--- config.mk ---
export PLATFORM = asap7
export DESIGN_NAME = fixedpointadder_pipe
export DESIGN_NICKNAME = d
export VERILOG_FILES = /design/src/rtl/fixedpointadder_pipe.sv
export SDC_FILE = /design/constraint.sdc
export NUM_CORES = 2
export LEC_CHECK = 0
export BUFFER_PORTS_ARGS = -buffer_cell BUFx2_ASAP7_75t_R
export CORE_MARGIN = 1.2
export CORE_UTILIZATION = 55
export CORNER = TC
export DETAILED_ROUTE_END_ITERATION = 12
export GPL_ROUTABILITY_DRIVEN = 0
export HOLD_SLACK_MARGIN = 2.0
export PLACE_DENSITY = 0.76
export RECOVER_POWER = 50
export SLEW_MARGIN = 25
export SYNTH_ARGS = -nofsm -noshare
export SYNTH_HDL_FRONTEND = slang
export SYNTH_SLANG_ARGS = --single-unit
--- constraint.sdc ---
# times in ps, capacitances in fF
create_clock -name clk -period 1720 [get_ports clk]
set_clock_uncertainty 15 [all_clocks]
set_input_delay 430 -clock clk [delete_from_list [all_inputs] [get_ports clk]]
set_output_delay 430 -clock clk [all_outputs]
set_load 0.5 [all_outputs]
--- src/rtl/fixedpointadder_pipe.sv ---
// Multi-lane pipelined fixed-point adder: exact lane add, rounded arithmetic right shift,
// then saturate or wrap to the output width. Two register stages, valid/ready on both sides.
module fixedpointadder_pipe #(
    parameter int unsigned N    = 4,
    parameter int unsigned BA   = 32,
    parameter int unsigned BB   = 32,
    parameter int unsigned BOUT = 32,
    parameter int unsigned SHW  = 6
) (
    input  logic              clk,
    input  logic              clr_n,
    input  logic              in_valid,
    output logic              in_ready,
    input  logic [N*BA-1:0]   a,
    input  logic [N*BB-1:0]   b,
    input  logic [SHW-1:0]    shift,
    input  logic              sat_en,
    output logic              out_valid,
    input  logic              out_ready,
    output logic [N*BOUT-1:0] out,
    output logic [N-1:0]      ovf
);
    localparam int unsigned BS = ((BA > BB) ? BA : BB) + 1;
    localparam int unsigned BR = BS + 1;
    localparam int unsigned KW = $clog2(BS);

    logic                 s1_valid;
    logic signed [BS-1:0] s1_sum [N];
    logic [KW-1:0]        s1_k;
    logic                 s1_sat;
    logic                 s2_valid;

    logic                 s1_adv;
    logic                 s2_adv;
    logic [KW-1:0]        k_c;
    logic signed [BS-1:0] sum_c  [N];
    logic [BOUT-1:0]      lane_out [N];
    logic [N-1:0]         lane_ovf;

    // Global-ready back-propagation: a stage advances when it is empty or its successor advances.
    assign s2_adv    = !s2_valid || out_ready;
    assign s1_adv    = !s1_valid || s2_adv;
    assign in_ready  = s1_adv;
    assign out_valid = s2_valid;

    // The shift is clamped on entry so stage 2 only sees the effective amount.
    always_comb begin
        k_c = KW'(BS - 1);
        if (32'(shift) <= BS - 1) begin
            k_c = KW'(shift);
        end
    end

    for (genvar i = 0; i < N; i++) begin : g_sum
        assign sum_c[i] = BS'($signed(a[i*BA +: BA])) + BS'($signed(b[i*BB +: BB]));
    end

    // Stage 1: exact sums plus per-beat controls.
    always_ff @(posedge clk or negedge clr_n) begin
        if (!clr_n) begin
            s1_valid <= 1'b0;
            s1_k     <= '0;
            s1_sat   <= 1'b0;
            for (int i = 0; i < N; i++) begin
                s1_sum[i] <= '0;
            end
        end else begin
            if (s1_adv) begin
                s1_valid <= in_valid;
            end
            if (s1_adv && in_valid) begin
                s1_k   <= k_c;
                s1_sat <= sat_en;
                for (int i = 0; i < N; i++) begin
                    s1_sum[i] <= sum_c[i];
                end
            end
        end
    end

    for (genvar i = 0; i < N; i++) begin : g_lane
        logic signed [BR-1:0] ext;
        logic signed [BR-1:0] rnd;
        logic signed [BR-1:0] r;

        // Round half toward +inf: add half an LSB of the result before the arithmetic shift.
        always_comb begin
            ext = BR'(s1_sum[i]);
            rnd = (s1_k == '0) ? '0 : (BR'(1) << (s1_k - KW'(1)));
            r   = (ext + rnd) >>> s1_k;
        end

        if (BOUT >= BR) begin : g_wide
            assign lane_out[i] = BOUT'(r);
            assign lane_ovf[i] = 1'b0;
        end else begin : g_narrow
            logic [BR-BOUT:0] top;
            logic             in_range;
            logic [BOUT-1:0]  clamp;

            // In range exactly when every bit above the output sign bit matches it.
            assign top      = r[BR-1:BOUT-1];
            assign in_range = (&top) || !(|top);
            assign clamp    = r[BR-1] ? {1'b1, {(BOUT-1){1'b0}}} : {1'b0, {(BOUT-1){1'b1}}};

            assign lane_ovf[i] = !in_range;
            assign lane_out[i] = (s1_sat && !in_range) ? clamp : r[BOUT-1:0];
        end
    end

    // Stage 2: output registers; hold while stalled.
    always_ff @(posedge clk or negedge clr_n) begin
        if (!clr_n) begin
            s2_valid <= 1'b0;
            out      <= '0;
            ovf      <= '0;
        end else begin
            if (s2_adv) begin
                s2_valid <= s1_valid;
            end
            if (s2_adv && s1_valid) begin
                ovf <= lane_ovf;
                for (int i = 0; i < N; i++) begin
                    out[i*BOUT +: BOUT] <= lane_out[i];
                end
            end
        end
    end

endmodule

* After elaboration in Yosys (flattened, before gate mapping)
Index checks and enable logic that the tools add are counted.
Cells by class: $lt $le $gt $ge 1, reductions and logical operators 31, mux-type cells 10, $add $sub $neg 9, shift-type cells 5
Operator list (count):
- two-way mux 32 bit | 8
- adder 33 x 34 -> 34 bit | 4
- >>> shifter 34 x 6 -> 34 bit | 4
- adder 32 x 32 -> 33 bit | 4
- two-way mux 34 bit | 1
- << shifter 1 x 6 -> 34 bit (first input constant) | 1
- AND reduction 3 bit | 4
- OR reduction 3 bit | 4
- logical NOT 1 bit | 10
- less-or-equal comparator 6 bit (second input constant) | 1
- logical AND 1 bit | 6
- logical NOT 6 bit | 1
- logical OR 1 bit | 6
- two-way mux 6 bit | 1
- subtractor 6 x 1 -> 6 bit (second input constant) | 1
Word-level totals: output and inout port bits 134, logic and storage cells 66, input port bits 267, register bits 273

* Longest topological paths before layout
depth in word-level cells 11, gate-level depth with buffers 25, gate-level depth less buffers 25

* Worst setup path after synthesis
No wires, ideal clock.
path kind input to register, from input port a[96], to register s1_sum (netlist bit g_lane[3].ext[31]), required time 1679.3 ps, stages on the path 25, buffers on the path 0, slack 576.7 ps, arrival time 1102.6 ps, library setup time 25.7 ps, path through AND2x2 FAx1 INVx1 FAx1 INVx1 FAx1 INVx1 FAx1 INVx1 AO21x1 AO21x1 AO21x1 AO211x2 MAJx2 AO222x2 OA211x2 MAJx2 OA211x2 OR4x1 OA211x2 MAJx2 MAJx2 FAx1 AND3x1 AOI21x1
Between the ends: word-level cells in the longest chain between the ends 1
Ends and longest elaborated chain:
- from (decl) | RTL line 14 | input logic [N*BA-1:0] a,
- adder 32 x 32 -> 33 bit | RTL line 55 | assign sum_c[i] = BS'($signed(a[i*BA +: BA])) + BS'($signed(b[i*BB +: BB]));
- to (signal, indexed assignment) | RTL line 75 | s1_sum[i] <= sum_c[i];
- to (decl) | RTL line 28 | logic signed [BS-1:0] s1_sum [N];
No other way between the ends. A chain may end at the register's enable or synchronous reset.

* Worst setup path in the final report
Ends and elaborated chain as after synthesis.

==> run_results.csv <==
group,metric,value,unit
drt,vias_per_cell,9.42,
timing,min_period,1120,ps
synthesis,postSynthAreaPerCell,0.123,sq um
floorplanning,die_h,35.7,microns
drt,wl_m4,3370,microns
clocking,h-tree-depth,1,
clocking,cts_tree,"done",
synthesis,yosysSeqAreaShare,17.0,%
final_layout,drive_above_1_share,42.9,%
final_layout,area_growth_syn_to_layout,5.99,%
global_route,track_usage,16.7,%
worst_setup_path,critical_path_class,"input pin to flip-flop",
synthesis,ys_ff_latch,273,
drt,routed_wl,18700,microns
final_layout,antenna_cells,0,
synthesis,synth_fa_ha_area_share,3.88,%
place,dpl_cell_area,639,sq um
worst_setup_path,max_stage_delay,42,ps
synthesis,synth_comb_area_leader,"compound AO/OA/AOI/OAI gates",
worst_setup_path,cp-end-kind,"flip-flop",
global_route,grt_pass1_wl,26800,microns
worst_setup_path,rrSetupSlack,682,ps
floorplanning,rows,122,
floorplanning,start_util,55.7,%
floorplanning,dieArea,0.00128,sq mm
synthesis,yosysWarningCount,1,
timing,finalMaxSlewViolations,127,
timing,fin_ws,600,ps
drt,drt_iter0_drc,1580,
worst_setup_path,worstRegToRegCells,18,
worst_setup_path,cpMaxStageDelayCell,"AO222x2",
place,dp_hpwl,14600,microns
timing,fin_tns_setup,0,ps
timing,worst_hold_slack,41.7,ps
worst_setup_path,r2r_end,"out[0]",
worst_setup_path,crit_arrival,1175,ps
timing,hold_violations,0,
clocking,cts.clk_slew.worst_paths,18,ps
worst_setup_path,cp-start-kind,"input pin",
global_route,first_global_vias,44700,
worst_hold_path,hold_class,"flip-flop to flip-flop",
synthesis,async_flop_share,100,%
drt,m2_length,6350,microns
worst_setup_path,r2r-start,"s1_k[3]",
timing,rsz0062_at_grt,"no",
clocking,cts_setup_buffers,0,
synthesis,synth_compound_area_share,36.2,%
timing,setup_viol,0,
place,pre_cts_ws,501,ps
worst_setup_path,crit_path_frequent_cell,"FAx1",
worst_setup_path,startpoint,"a[96]",
job,maxCapViolCount,0,
synthesis,yosys.area_share.simple,24.3,%
clocking,clk-insertion-delay-late,95,ps
clocking,cts-resized-gates,0,
worst_setup_path,critPathMaxFanout,4,
drt,route.m3.wl,8260,microns
synthesis,ys.flop_type,"DFFASRHQNx1",
timing,slew_headroom,-14.1,%
synthesis,synth-xor-area-share,12.1,%
status,failed_checks,"max-slew violations",
timing,tightest_slew,365,ps
drt,drc,0,
synthesis,synth_area,610,sq um
drt,vias,53400,
drt,routedWlPerCell,3.30,microns
power,p_leak,0.490,uW
clocking,clockBufferDepth,3,
clocking,ctsHoldBuffers,0,
status,outcome,"finished with violations",
power,power,1370,uW
drt,firstDrtPassIters,6,
power,p_per_area,2120,mW/mm^2
synthesis,synth_cell_types,52,
final_layout,design_area,647,sq um
global_route,grt_overflow_total,0,
clocking,cts_buffers,17,
synthesis,netlist_instances,4967,
power,vdd_ir_drop_max,0.000972,V
clocking,ctsRootBufferMaster,"BUFx8",
drt,ant_nets,0,
worst_setup_path,endpoint,"g_lane[3].ext[31]",
timing,fmax,893,MHz
place,io_buffers,400,
clocking,cts_sinks,273,
floorplanning,ioPinCount,401,
worst_setup_path,cp.required,1774,ps
floorplanning,core_area,0.00110,sq mm
drt,top_layer,"M6",
final_layout,finish.net_count,5647,
global_route,grt_start_max_net_pins,116,
timing,period_share,65.1,%
floorplanning,die_w,35.7,microns
[cell families (layout without fill, tap and decap cells)]
group | after synthesis | count (layout)
xor+xnor | 462 | 462
flops | 273 | 273
buf+inv | 647 | 777
other cells | 1 | 273
simple gates | 1590 | 1590
fa+ha+maj | 169 | 169
compound gates | 1825 | 1825
[how the worst min path moves through the flow]
stage | startpoint | slack, ps | depth (start not counted) | to
after floorplan | ovf[1] | 40 | 1 | ovf[1]
after global placement | ovf[2] | 42 | 1 | ovf[2]
after detailed placement | out[119] | 42 | 1 | out[119]
after CTS | out[119] | 42 | 1 | out[119]
after global routing | out[119] | 43 | 1 | out[119]
final | out[119] | 42 | 1 | out[119]
[sequential cells by signal, indices dropped and copies added, names as in the netlist]
name and count:
s1_sat 1, ovf 4, s1_k 6, s1_valid 1
out 128, out_valid 1, g_lane.ext 132
[through the flow]
step,std cells,util [%]
floorplan,5239,-
global placement,5643,58.3
detailed placement,5643,58.3
CTS,5672,59.0
global route,5675,59.0
finish,5675,59.0
[worst max-delay path: cells and delay by family]
family	cells	cell delay [ps]
AOI/OAI and AO/OA	9	290
adders and majority gates	9	277
buffers and inverters	5	93
and+or+nand+nor	3	82
[layout by cell type (no fill, tap or decap), drive strengths merged, types with 57 or more instances in the layout]
cell type    n
AO21       504
BUF        461
NAND2      350
AND2       331
OA21       329
INV        311
XNOR2      282
DFFASRHQN  273
TIEHI      273
OA211      245
AND3       194
XOR2       180
NOR2       154
MAJ        148
OR3        140
OR2        133
OAI21      130
AOI21      110
AND4        88
AO221       84
AOI221      66
OR4         65
AOI211      57
[cell usage after synthesis (66+ instances only)]
library cell	count	area [sq um]
OR3x1	140	12.2
XOR2x2	180	28.9
AOI221x1	66	13.5
XNOR2x2	279	44.7
AO221x1	84	12.2
AND2x2	328	28.7
MAJx2	148	19.4
DFFASRHQNx1	273	103
AND4x1	88	8.98
BUFx2	296	21.6
OA21x2	329	33.6
AO21x1	504	44.1
AND3x1	194	17.0
INVx1	306	13.4
OAI21x1	130	15.2
OA211x2	245	28.6
AOI21x1	110	12.8
NAND2x1	346	30.3
NOR2x1	153	13.4
OR2x2	132	11.5
[routing by layer]
layer / vias to the layer above / GRT usage (%)
M1: 18700 / -
M2: 28900 / 39.9
M3: 5321 / 31.0
M4: 531 / 7.52
M5: 12 / 3.88
M6: 0 / 0.0776
M7: - / 0
[final cells by class]
cell class	count	area (sq um)
Tie cell	273	11.9
Fill cell	6140	449
Clock buffer	22	5.61
Sequential cell	273	103
Inverter	309	13.7
Timing Repair Buffer	439	34.1
Multi-Input combinational cell	4046	467
Tap cell	306	8.92
Clock inverter	7	1.95
[where the power goes]
| group | total, uW | switching [uW] | leakage (uW) | internal, uW |
|---|---|---|---|---|
| registers | 326 | 64.5 | 0.0501 | 262 |
| clock network | 147 | 75.6 | 0.00987 | 71.5 |
| logic | 895 | 471 | 0.430 | 424 |
(Power assumes the default switching activity.)
